$ cat src/rtl/icache_pkg.sv
// -----------------------------------------------------------------------------
// icache_pkg
// Shared types and helpers for the direct-mapped instruction cache controller.
//   state_t     : controller sequencing states
//   tag_width   : derives the tag field width from address/index/offset widths
//   addr_index  : extracts the line index field from a (zero-extended) address
//   addr_tag    : extracts the tag field from a (zero-extended) address
// Helpers operate on MAX_ADDR_W-bit values; callers size-cast the result.
// -----------------------------------------------------------------------------
package icache_pkg;

  localparam int MAX_ADDR_W = 64;

  typedef enum logic [1:0] {
    S_FLUSH  = 2'd0,
    S_IDLE   = 2'd1,
    S_MISS   = 2'd2,
    S_REFILL = 2'd3
  } state_t;

  function automatic int tag_width(input int addr_w, input int index_w, input int offset_w);
    return addr_w - index_w - offset_w;
  endfunction

  function automatic logic [MAX_ADDR_W-1:0] addr_index(input logic [MAX_ADDR_W-1:0] addr,
                                                       input int index_w, input int offset_w);
    logic [MAX_ADDR_W-1:0] mask;
    mask = (64'd1 << index_w) - 64'd1;
    return (addr >> offset_w) & mask;
  endfunction

  function automatic logic [MAX_ADDR_W-1:0] addr_tag(input logic [MAX_ADDR_W-1:0] addr,
                                                     input int index_w, input int offset_w);
    return addr >> (index_w + offset_w);
  endfunction

endpackage

$ cat src/rtl/icache_stats.sv
// -----------------------------------------------------------------------------
// icache_stats
// Saturating hit/miss counters for the instruction cache controller.
// Ports:
//   clock, reset   : clock and synchronous active-high reset
//   ready          : a fetch completed this cycle
//   miss_start     : controller moves from lookup into a miss this cycle
//   refill         : controller is writing a refilled line this cycle
//   hit_count      : completed fetches that were genuine hits
//   miss_count     : lookups that missed
// The first ready after a refill is the replayed lookup of the missing fetch,
// so it is not counted as a hit.
// -----------------------------------------------------------------------------
module icache_stats (
  input  logic        clock,
  input  logic        reset,
  input  logic        ready,
  input  logic        miss_start,
  input  logic        refill,
  output logic [31:0] hit_count,
  output logic [31:0] miss_count
);

  logic replay_r;

  // Counter and replay-flag update
  always_ff @(posedge clock) begin
    if (reset) begin
      hit_count  <= 32'h0;
      miss_count <= 32'h0;
      replay_r   <= 1'b0;
    end else begin
      if (miss_start && (miss_count != 32'hFFFF_FFFF)) begin
        miss_count <= miss_count + 32'd1;
      end
      if (ready && !replay_r && (hit_count != 32'hFFFF_FFFF)) begin
        hit_count <= hit_count + 32'd1;
      end
      if (refill) begin
        replay_r <= 1'b1;
      end else if (ready) begin
        replay_r <= 1'b0;
      end
    end
  end

endmodule

$ cat src/rtl/icache_ctrl.sv
// -----------------------------------------------------------------------------
// icache_ctrl
// Sequencing controller for a direct-mapped instruction cache (one 32-bit word
// per line). Performs zero-wait hit lookup, single-word refill over a req/ack
// memory handshake, and a whole-cache flush walk (also run out of reset).
// Ports:
//   clock, reset                 : clock, synchronous active-high reset
//   cpu_req/cpu_addr             : fetch request, held until cpu_ready
//   cpu_ready/cpu_inst           : fetch completion and instruction
//   flush/flush_busy             : flush pulse and walk-in-progress flag
//   mem_req/mem_addr             : refill request (held until mem_ack)
//   mem_ack/mem_data             : refill response pulse and word
//   tag_* / data_*               : tag and data RAM ports (asynchronous read)
// Optional feature (macro ICACHE_STATS_EN): adds hit_count and miss_count
// outputs driven by the icache_stats sub-module.
// -----------------------------------------------------------------------------
module icache_ctrl
  import icache_pkg::*;
#(
  parameter int ADDR_W   = 32,
  parameter int INDEX_W  = 6,
  parameter int OFFSET_W = 2,
  parameter int TAG_W    = tag_width(ADDR_W, INDEX_W, OFFSET_W)
) (
  input  logic               clock,
  input  logic               reset,
  input  logic               cpu_req,
  input  logic [ADDR_W-1:0]  cpu_addr,
  output logic               cpu_ready,
  output logic [31:0]        cpu_inst,
  input  logic               flush,
  output logic               flush_busy,
  output logic               mem_req,
  output logic [ADDR_W-1:0]  mem_addr,
  input  logic               mem_ack,
  input  logic [31:0]        mem_data,
  output logic               tag_we,
  output logic [INDEX_W-1:0] tag_index,
  output logic               tag_valid_in,
  output logic [TAG_W-1:0]   tag_in,
  input  logic               tag_valid_out,
  input  logic [TAG_W-1:0]   tag_out,
  output logic               data_we,
  output logic [INDEX_W-1:0] data_index,
  output logic [31:0]        data_in,
  input  logic [31:0]        data_out
`ifdef ICACHE_STATS_EN
  ,
  output logic [31:0]        hit_count,
  output logic [31:0]        miss_count
`endif
);

  state_t             state_r;
  state_t             next_s;
  logic [INDEX_W-1:0] flush_cnt_r;
  logic               flush_pend_r;
  logic [TAG_W-1:0]   miss_tag_r;
  logic [INDEX_W-1:0] miss_idx_r;
  logic [31:0]        fill_data_r;

  logic [INDEX_W-1:0] idx_s;
  logic [TAG_W-1:0]   tag_s;
  logic               hit_s;
  logic               miss_start_s;

  // Offset bits are dropped by the field helpers, so they never influence lookup
  assign idx_s        = INDEX_W'(addr_index(MAX_ADDR_W'(cpu_addr), INDEX_W, OFFSET_W));
  assign tag_s        = TAG_W'(addr_tag(MAX_ADDR_W'(cpu_addr), INDEX_W, OFFSET_W));
  assign hit_s        = tag_valid_out && (tag_out == tag_s);
  assign miss_start_s = (state_r == S_IDLE) && (next_s == S_MISS);

  // State register, flush walk counter and miss bookkeeping
  always_ff @(posedge clock) begin
    if (reset) begin
      state_r      <= S_FLUSH;
      flush_cnt_r  <= {INDEX_W{1'b0}};
      flush_pend_r <= 1'b0;
      miss_tag_r   <= {TAG_W{1'b0}};
      miss_idx_r   <= {INDEX_W{1'b0}};
      fill_data_r  <= 32'h0;
    end else begin
      state_r <= next_s;
      // Counter restarts at zero whenever a walk is entered
      if (state_r == S_FLUSH) begin
        flush_cnt_r <= flush_cnt_r + INDEX_W'(1'b1);
      end else begin
        flush_cnt_r <= {INDEX_W{1'b0}};
      end
      if (miss_start_s) begin
        miss_tag_r <= tag_s;
        miss_idx_r <= idx_s;
      end
      if ((state_r == S_MISS) && mem_ack) begin
        fill_data_r <= mem_data;
      end
      // A flush during an outstanding refill waits until the line is written
      if (((state_r == S_MISS) || (state_r == S_REFILL)) && flush) begin
        flush_pend_r <= 1'b1;
      end else if (state_r == S_FLUSH) begin
        flush_pend_r <= 1'b0;
      end
    end
  end

  // Next-state and RAM/bus output decode
  always_comb begin
    next_s       = state_r;
    cpu_ready    = 1'b0;
    cpu_inst     = 32'h0;
    flush_busy   = 1'b0;
    mem_req      = 1'b0;
    mem_addr     = {miss_tag_r, miss_idx_r, {OFFSET_W{1'b0}}};
    tag_we       = 1'b0;
    tag_index    = idx_s;
    tag_valid_in = 1'b0;
    tag_in       = {TAG_W{1'b0}};
    data_we      = 1'b0;
    data_index   = idx_s;
    data_in      = fill_data_r;
    case (state_r)
      S_FLUSH: begin
        flush_busy = 1'b1;
        tag_we     = 1'b1;
        tag_index  = flush_cnt_r;
        if (flush_cnt_r == {INDEX_W{1'b1}}) begin
          next_s = S_IDLE;
        end else begin
          next_s = S_FLUSH;
        end
      end
      S_IDLE: begin
        if (flush) begin
          next_s = S_FLUSH;
        end else if (cpu_req && hit_s) begin
          cpu_ready = 1'b1;
          cpu_inst  = data_out;
          next_s    = S_IDLE;
        end else if (cpu_req) begin
          next_s = S_MISS;
        end else begin
          next_s = S_IDLE;
        end
      end
      S_MISS: begin
        mem_req = 1'b1;
        if (mem_ack) begin
          next_s = S_REFILL;
        end else begin
          next_s = S_MISS;
        end
      end
      S_REFILL: begin
        tag_we       = 1'b1;
        data_we      = 1'b1;
        tag_index    = miss_idx_r;
        data_index   = miss_idx_r;
        tag_valid_in = 1'b1;
        tag_in       = miss_tag_r;
        if (flush_pend_r || flush) begin
          next_s = S_FLUSH;
        end else begin
          next_s = S_IDLE;
        end
      end
      default: begin
        next_s = S_FLUSH;
      end
    endcase
  end

`ifdef ICACHE_STATS_EN
  icache_stats u_stats (
    .clock      (clock),
    .reset      (reset),
    .ready      (cpu_ready),
    .miss_start (miss_start_s),
    .refill     (state_r == S_REFILL),
    .hit_count  (hit_count),
    .miss_count (miss_count)
  );
`endif

endmodule

$ cat config.mk
export PLATFORM = ihp-sg13g2
export DESIGN_NAME = icache_ctrl
export DESIGN_NICKNAME = d
export VERILOG_FILES = /design/src/rtl/icache_pkg.sv /design/src/rtl/icache_stats.sv /design/src/rtl/icache_ctrl.sv
export SDC_FILE = /design/constraint.sdc
export NUM_CORES = 1
export LEC_CHECK = 0
export ABC_AREA = 1
export BUFFER_PORTS_ARGS = -buffer_cell sg13g2_buf_2
export CAP_MARGIN = 5
export CORE_ASPECT_RATIO = 1.75
export CORE_UTILIZATION = 47
export DETAILED_ROUTE_END_ITERATION = 10
export PLACE_DENSITY_LB_ADDON = 0.08
export SLEW_MARGIN = 5
export SYNTH_ARGS = -nofsm -noshare
export SYNTH_HDL_FRONTEND = slang
export SYNTH_SLANG_ARGS = --single-unit
export TNS_END_PERCENT = 10
$ cat constraint.sdc
create_clock -name clock -period 1.1 [get_ports clock]
set_input_delay 0.055 -clock clock [delete_from_list [all_inputs] [get_ports clock]]
set_output_delay 0.055 -clock clock [all_outputs]
set_load 0.01 [all_outputs]
# Word level (Yosys, flattened, before mapping)
# Index checks and enable logic that the tools add are counted.
[op_classes]
n_lt_le_gt_ge = 0
div = 0
add_sub_neg = 1
reduce_logical = 11
multipliers = 0
eq_ne = 6
bitwise = 1
n_mux = 22
shifts = 0
[ops]
columns = ["operator", "count"]
rows = [
  ["$mux W32", 3],
  ["$eq A24 B24 Y1", 1],
  ["$mux W24", 1],
  ["$mux W1", 12],
  ["$pmux W6 S2", 1],
  ["$pmux W2 S4", 1],
  ["$add A6 B1 Y6 const B", 1],
  ["$eq A2 B2 Y1 const B", 3],
  ["$eq A6 B6 Y1 const B", 1],
  ["$mux W2", 3],
  ["$mux W6", 1],
  ["$logic_and A1 B1 Y1", 5],
  ["$reduce_or A2 Y1", 2],
  ["$eq A2 B1 Y1 const B", 1],
  ["$logic_not A2 Y1", 1],
  ["$logic_or A1 B1 Y1", 2],
  ["$reduce_bool A2 Y1", 1],
  ["$not A1 Y1", 1],
]
[totals]
ff_bits = 71
latchBits = 0
mem_count = 0
ramBits = 0
romBits = 0
output_inout_bits = 138

# Logic depth before layout (Yosys ltp)
# Gate-level depths: netlist of run 1.
[depth]
word_depth = 8
mapped_depth = 13
mapped_depth_nobuf = 11

# Worst setup path after synthesis of run 1
# Ideal clock, no wire load.
[synth_timing]
path_type = "reg-to-reg"
from = "register state_r[1]"
to = "register fill_data_r[10] (netlist: data_in[10])"
setup_ns = 0.124
arrival_time_ns = 0.857
period_less_slack_ns = 0.982
setup_slack_ns = 0.118
stages_incl_launch_ff = 9
n_path_buf = 2
t_required_ns = 0.976
path_cell_list = "dfrbpq_1 inv_1 nor2_1 inv_1 nor2b_1 buf_2 buf_2 o21ai_1 a21oi_1"
[synth_via]
elab_chain_len = 2
[synth_lines]
columns = ["element", "line_no", "source"]
rows = [
  ["start, declared", "icache_ctrl.sv:54", "state_t state_r;"],
  ["start signal, assigned", "icache_ctrl.sv:83", "state_r <= next_s;"],
  ["$eq A2 B2 Y1", "icache_ctrl.sv:94", "if ((state_r == S_MISS) && mem_ack) begin"],
  ["$logic_and A1 B1 Y1", "icache_ctrl.sv:94", ""],
  ["end signal, assigned", "icache_ctrl.sv:95", "fill_data_r <= mem_data;"],
  ["end, declared", "icache_ctrl.sv:60", "logic [31:0] fill_data_r;"],
]
# Every way passes these cells.
# A chain may end at the register's enable or synchronous reset.

# Final worst setup path of run 1
[layout_timing]
from = "register state_r[1]"
to = "output port cpu_inst[13]"
[layout_via]
elab_chain_len = 2
[layout_lines]
columns = ["element", "line_no", "source"]
rows = [
  ["$eq A2 B1 Y1", "icache_ctrl.sv:121", "case (state_r)"],
  ["$mux W32", "icache_ctrl.sv:121", ""],
  ["end, declared", "icache_ctrl.sv:30", "output logic [31:0] cpu_inst,"],
]
# Every way passes these cells.

==> flow_summary.toml, run 1 <==
[clocking]
clk_latency_ns = 0.29
numClockSinks = 71
cts_max_path_buffers = 2
cts_tree = "done"
cts-buffers-inserted = 17
htree_levels = 4
clk_pin_slew_ns = 0.03
root_buffer = "buf_8"

[die]
die_x_um = 132
std_cell_rows = 44
die_height_um = 204
num_tap_cells = 0
die_area_um2 = 27000
io_pins = 264
start_util_pct = 48.1
core_area_um2 = 16000

[synthesis]
postSynthCellCount = 585
synth-seq-cells = 71
synth.most_common_cell = "inv_1"
yosysUniqueCellTypes = 27
syn_area_um2 = 7710
yosysSeqAreaShare_pct = 45.1
synth_area_leaders = "dfrbpq_1 45%, nand2_1 9.5%, inv_1 7.4%"
yosysTopAreaCell = "dfrbpq_1"
yosysWarnings = 1
synthDominantCellAreaShare_pct = 45.1
synthTopCellsByCount = "105 x inv_1, 101 x nand2_1, 71 x dfrbpq_1"
synth_ff_type = "dfrbpq_1"
syn_area_per_cell_um2 = 13.2

[worst_setup_path]
cpPeakStageDelay_ns = 0.20
crit_top_cell = "nor2b_2"
r2r_start = "state_r[1]"
r2r_cells = 7
cp_slowest_cell = "dfrbpq_2"
cp_cell_sequence = "nor3_2 > nor2b_2 > inv_4 > buf_16 > buf_8 > nor2b_2 > buf_2"
r2r_setup_slack_ns = -0.04
r2r_end = "miss_tag_r[22]"
cp-end-kind = "primary output"
cp_max_fo = 8
cp.arrival_ns = 1.22
worst_setup_path_start_kind = "flip-flop"
criticalPathCategory = "reg -> out"
crit_required_ns = 1.04

[detailed_routing]
ant_nets = 0
dr.pass1.iters = 5
routed_wl_um = 25300
vias_per_cell = 5.05
wl_per_cell_um = 24.2
drt_iter0_markers = 297
drc = 0
num_vias = 5279

[timing]
drv_slew = 0
setup_violations = 60
rsz0062_at_grt = "yes"
period_minus_slack_ns = 1.27
fmax_mhz = 786
period_share_pct = 116
setup_tns_ns = -4.39
hold_ws_ns = 0.0620
slew_headroom_pct = 91.5
drv_fanout = 1
worstMarginPinSlew_ns = 0.214
finalHoldViolations = 0
setup_ws_ns = -0.173
finClkSkew_ns = 0.00313

[final_layout]
insertedDiodeCount = 0
nets = 1165
area_growth_syn_to_layout_pct = 69.2
final_area_um2 = 13000
drive_above_1_share_pct = 36.5

[placement]
io_buffers = 259
dpl_cell_area_um2 = 11100
hpwl_um = 19000
place_congestion = 0.566

[job]
drv_cap = 0

[global_route]
grt_pass1_wl_um = 36500
gr-usage-all-layers_pct = 12.3
antenna_found_initial = 0
grt_pass1_vias = 5274
grt_max_degree = 17
globalRouteOverflowTotal = 0

[min_path]
hp-class = "in -> reg"
min_from = "cpu_addr[2]"
holdPathStages = 5
min_to = "miss_idx_r[0]"

[power_and_ir_drop]
p_total_w = 0.00717
peakVddDrop_v = 0.0112
leakage_nw = 304
pwr_density_cell_nw_per_um2 = 550

[run_status]
violations = "max-fanout violations, negative setup slack"
outcome = "finished, violations left"
## layout by cell type (no fill, tap or decap), drive strengths merged
| cell | synthesis | routed |
|---|---|---|
| nand2 | 102 | 102 |
| a21o | 1 | 1 |
| a221oi | 1 | 1 |
| nor3 | 7 | 7 |
| xor2 | 4 | 4 |
| buf | 38 | 385 |
| nor2 | 54 | 54 |
| tiehi | 1 | 71 |
| inv | 107 | 116 |
| and2 | 1 | 1 |
| nand4 | 30 | 30 |
| a22oi | 5 | 5 |
| nand2b | 5 | 5 |
| dlygate4sd3 | 0 | 34 |
| dfrbpq | 71 | 71 |
| o21ai | 43 | 43 |
| tielo | 1 | 2 |
| nand3 | 5 | 5 |
| nor2b | 67 | 67 |
| a21oi | 34 | 34 |
| xnor2 | 8 | 8 |
## repair_timing
action / CTS / global route
setup buffers: 9 / 5
endpoints found under the setup margin: 93 / 120
endpoints found under the hold margin: 35 / 0
pin swaps: 4 / 4
hold buffers: 34 / 0
gates resized for setup: 40 / 50
## sequential cells by signal, summed over array words and instances (netlist names)
signal        flops
flush_cnt_r       6
state_r           2
data_in          32
flush_pend_r      1
miss_idx_r        6
miss_tag_r       24
## logic make-up (layout without fill, tap and decap cells)
logic type | count (synthesis) | after routing | share of synthesized area, %
xor+xnor | 12 | 12 | 2.26
flops | 71 | 71 | 45.1
other cells | 2 | 73 | 0.188
compound gates | 84 | 84 | 10.1
buf+inv | 145 | 535 | 12.7
simple gates | 271 | 271 | 29.7
## metrics by stage
| stage | cells | util, % | worst slack [ns] |
|---|---|---|---|
| global route | 1046 | 81.3 | -0.206 |
| finish | 1046 | 81.3 | -0.173 |
| global placement | 971 | 69.1 | -0.272 |
| CTS | 1041 | 79.4 | -0.146 |
| floorplan | 656 | - | 0.118 |
| detailed placement | 972 | 69.1 | -0.302 |
## metal layers
| metal | track usage [%] | vias up | wire (um) |
|---|---|---|---|
| Metal5 | 0 | - | 7 |
| Metal4 | 0.764 | 2 | 1200 |
| Metal3 | 16.4 | 180 | 9380 |
| Metal2 | 34.3 | 2392 | 14700 |
| Metal1 | - | 2705 | - |
## where the power goes
group / total, W / switching, W / internal [W]
Sequential: 0.00351 / 0.00000465 / 0.00350
Combinational: 0.000546 / 0.000240 / 0.000306
Clock: 0.00311 / 0.000916 / 0.00220
Total: 0.00717 / 0.00116 / 0.00601
## critical path, delay by kind of cell (launching register included)
family / cells / cell delay, ns
AND/OR/NAND/NOR: 3 / 0.38
flip-flops: 1 / 0.20
buffers and inverters: 4 / 0.35
## worst max-delay path by stage
stage / startpoint / end / slack (ns)
2_1_floorplan: state_r[1] / data_in[10] / 0.12
6_report: state_r[1] / cpu_inst[13] / -0.17
3_5_place_dp: cpu_addr[9] / miss_tag_r[20] / -0.30
3_3_place_gp: cpu_addr[9] / miss_tag_r[20] / -0.27
4_1_cts: state_r[0] / cpu_inst[10] / -0.15
5_1_grt: state_r[0] / cpu_inst[13] / -0.21
## area by class of cell
class / count / area [um^2]
Timing Repair Buffer: 402 / 4260
Sequential cell: 71 / 3480
Multi-Input combinational cell: 367 / 3380
Fill cell: 672 / 3000
Clock buffer: 17 / 749
Inverter: 107 / 595
Tie cell: 73 / 530
Clock inverter: 9 / 49.0
No activity file was read; power rests on OpenSTA's default activity.
==> run 2, diff against run 1 <==
Settings changed: PLACE_DENSITY set to 0.83, PLACE_DENSITY_LB_ADDON 0.08 to unset.
==> flow_summary.toml, run 2 (same netlist as run 1, synthesis figures left out) <==
[detailed_routing]
drt_iter0_markers = 385
wl_metal2_um = 14200
ant_nets = 0
wl_per_cell_um = 24.6
dr.pass1.iters = 5
route.metal4.wl_um = 1250
drc = 0
vias_per_cell = 5.12
num_vias = 5333
routed_wl_um = 25700
dr_wl_metal3_um = 10100

[die]
num_tap_cells = 0
core_area_um2 = 16000
start_util_pct = 48.1
die_area_um2 = 27000
die_x_um = 132
io_pins = 264
std_cell_rows = 44
die_height_um = 204

[timing]
drv_fanout = 1
rsz0062_at_grt = "yes"
finalHoldViolations = 0
setup_violations = 63
worstMarginPinSlew_ns = 0.177
period_share_pct = 111
setup_ws_ns = -0.117
fmax_mhz = 821
slew_headroom_pct = 92.9
finClkSkew_ns = 0.00579
period_minus_slack_ns = 1.22
drv_slew = 0

[power_and_ir_drop]
p_total_w = 0.00719
peakVddDrop_v = 0.00679
pwr-share-seq_pct = 48.8
leakage_nw = 315
comb_power_share_pct = 7.6
pwr_density_cell_nw_per_um2 = 557
p_clk_share_pct = 43.6
sw_frac_of_total_pct = 16.5
p_int_w = 0.00600
power.switching_w = 0.00118

[clocking]
clk_pin_slew_ns = 0.03
root_buffer = "buf_8"
htree_levels = 4
numClockSinks = 71
clk_latency_ns = 0.30
cts_max_path_buffers = 2
cts-buffers-inserted = 17
cts_tree = "done"

[global_route]
grt_pass1_wl_um = 36800
antenna_found_initial = 0
globalRouteOverflowTotal = 0
grt_max_degree = 17
grt_pass1_vias = 5066
gr-usage-all-layers_pct = 12.6

[placement]
io_buffers = 259
place_congestion = 0.576
dpl_cell_area_um2 = 11200
hpwl_um = 18900

[final_layout]
seq_area_um2 = 3480
multi_input_area_um2 = 3320
fillers = 646
insertedDiodeCount = 0
nets = 1161
area_growth_syn_to_layout_pct = 67.5
largest_reg_flops = 32
final_cell_mix = "276 x buf_2, 110 x inv_1, 96 x nand2_1"
drive_above_1_share_pct = 34.9
final_common_cell = "buf_2"
final_area_um2 = 12900

[worst_setup_path]
crit_required_ns = 1.04
path_buf_inv = 4
cp.arrival_ns = 1.16
cp_slowest_cell = "dfrbpq_2"
cp-end-kind = "primary output"
cp_max_fo = 6
cpPeakStageDelay_ns = 0.20
crit_family = "simple AND/OR/NAND/NOR gates"
cp_cell_sequence = "nor3_2 > nor2b_2 > inv_4 > buf_16 > buf_8 > nor2b_1 > buf_2"
worst_setup_path_start_kind = "flip-flop"
criticalPathCategory = "reg -> out"

[job]
drv_cap = 0

[min_path]
hp-class = "in -> reg"

[run_status]
outcome = "finished, violations left"
violations = "max-fanout violations, negative setup slack"
==> run 2: cell types whose count changed in the layout (fill, tap and decap cells not counted), moves of 2 or more <==
| cell | before | now |
|---|---|---|
| buf_8 | 19 | 22 |
| nor2b_2 | 28 | 19 |
| buf_16 | 21 | 19 |
| buf_1 | 62 | 60 |
| buf_4 | 6 | 4 |
| nor2_2 | 16 | 7 |
| nor2_1 | 38 | 47 |
| nor2b_1 | 39 | 48 |
==> run 2: metrics by stage <==
| stage | TNS [ns] | setup WS, ns | std cells | hold slack, ns | util, % |
|---|---|---|---|---|---|
| 2_1_floorplan | 0 | 0.118 | 656 | 0.108 | - |
| 3_3_place_gp | -8.02 | -0.164 | 972 | 0.195 | 69.6 |
| 3_5_place_dp | -9.28 | -0.181 | 974 | 0.198 | 69.7 |
| 4_1_cts | -5.65 | -0.128 | 1040 | 0.0485 | 79.1 |
| 5_1_grt | -8.72 | -0.180 | 1042 | 0.0411 | 80.5 |
| 6_report | -3.88 | -0.117 | 1042 | 0.0709 | 80.5 |
==> run 2: layout make-up <==
cell class	instances	area share, %
clock buffer	17	5.80
timing repair buffer	398	32.4
tie	73	4.10
clock inverter	9	0.379
sequential	71	27.0
inverter	107	4.65
multi-input combinational	367	25.7
==> run 2: worst reg2reg max path: cells and delay by family (launching register included) <==
family | cells | stage delay, ns
simple gates | 4 | 0.41
buf+inv | 3 | 0.42
flops | 1 | 0.20
==> run 2: final timing paths <==
check / depth (start not counted) / end / from / slack [ns]
worst max-delay path: 7 / cpu_inst[3] / state_r[1] / -0.12
worst min-delay path: 5 / miss_tag_r[1] / cpu_addr[9] / 0.07
worst max register to register: 7 / miss_tag_r[16] / state_r[1] / -0.03
worst min register to register: 2 / flush_cnt_r[2] / flush_cnt_r[2] / 0.32
==> run 2: repair_timing <==
| item | in CTS | in global routing |
|---|---|---|
| resized for setup | 21 | 36 |
| endpoints found under the hold margin | 35 | 0 |
| setup endpoints to repair | 86 | 109 |
| hold buffers | 34 | 0 |
| pin swaps | 3 | 11 |
| setup buffers | 6 | 3 |
==> run 2: per-layer routing <==
layer | GRT usage [%] | part of all wire, % | vias to the layer above
Metal3 | 17.5 | 39 | 212
Metal5 | 0 | 0.22 | -
Metal1 | - | - | 2706
Metal4 | 0.191 | 4.9 | 6
Metal2 | 35.0 | 55 | 2409
==> run 2: power groups by stage <==
stage	Clock (W)	Combinational [W]	Sequential (W)
4_1_cts	0.00315	0.000513	0.00351
6_report	0.00313	0.000546	0.00351
2_1_floorplan	0	0.000200	0.00354
3_5_place_dp	0	0.000433	0.00354
5_1_grt	0.00329	0.000590	0.00351
3_3_place_gp	0	0.000428	0.00354
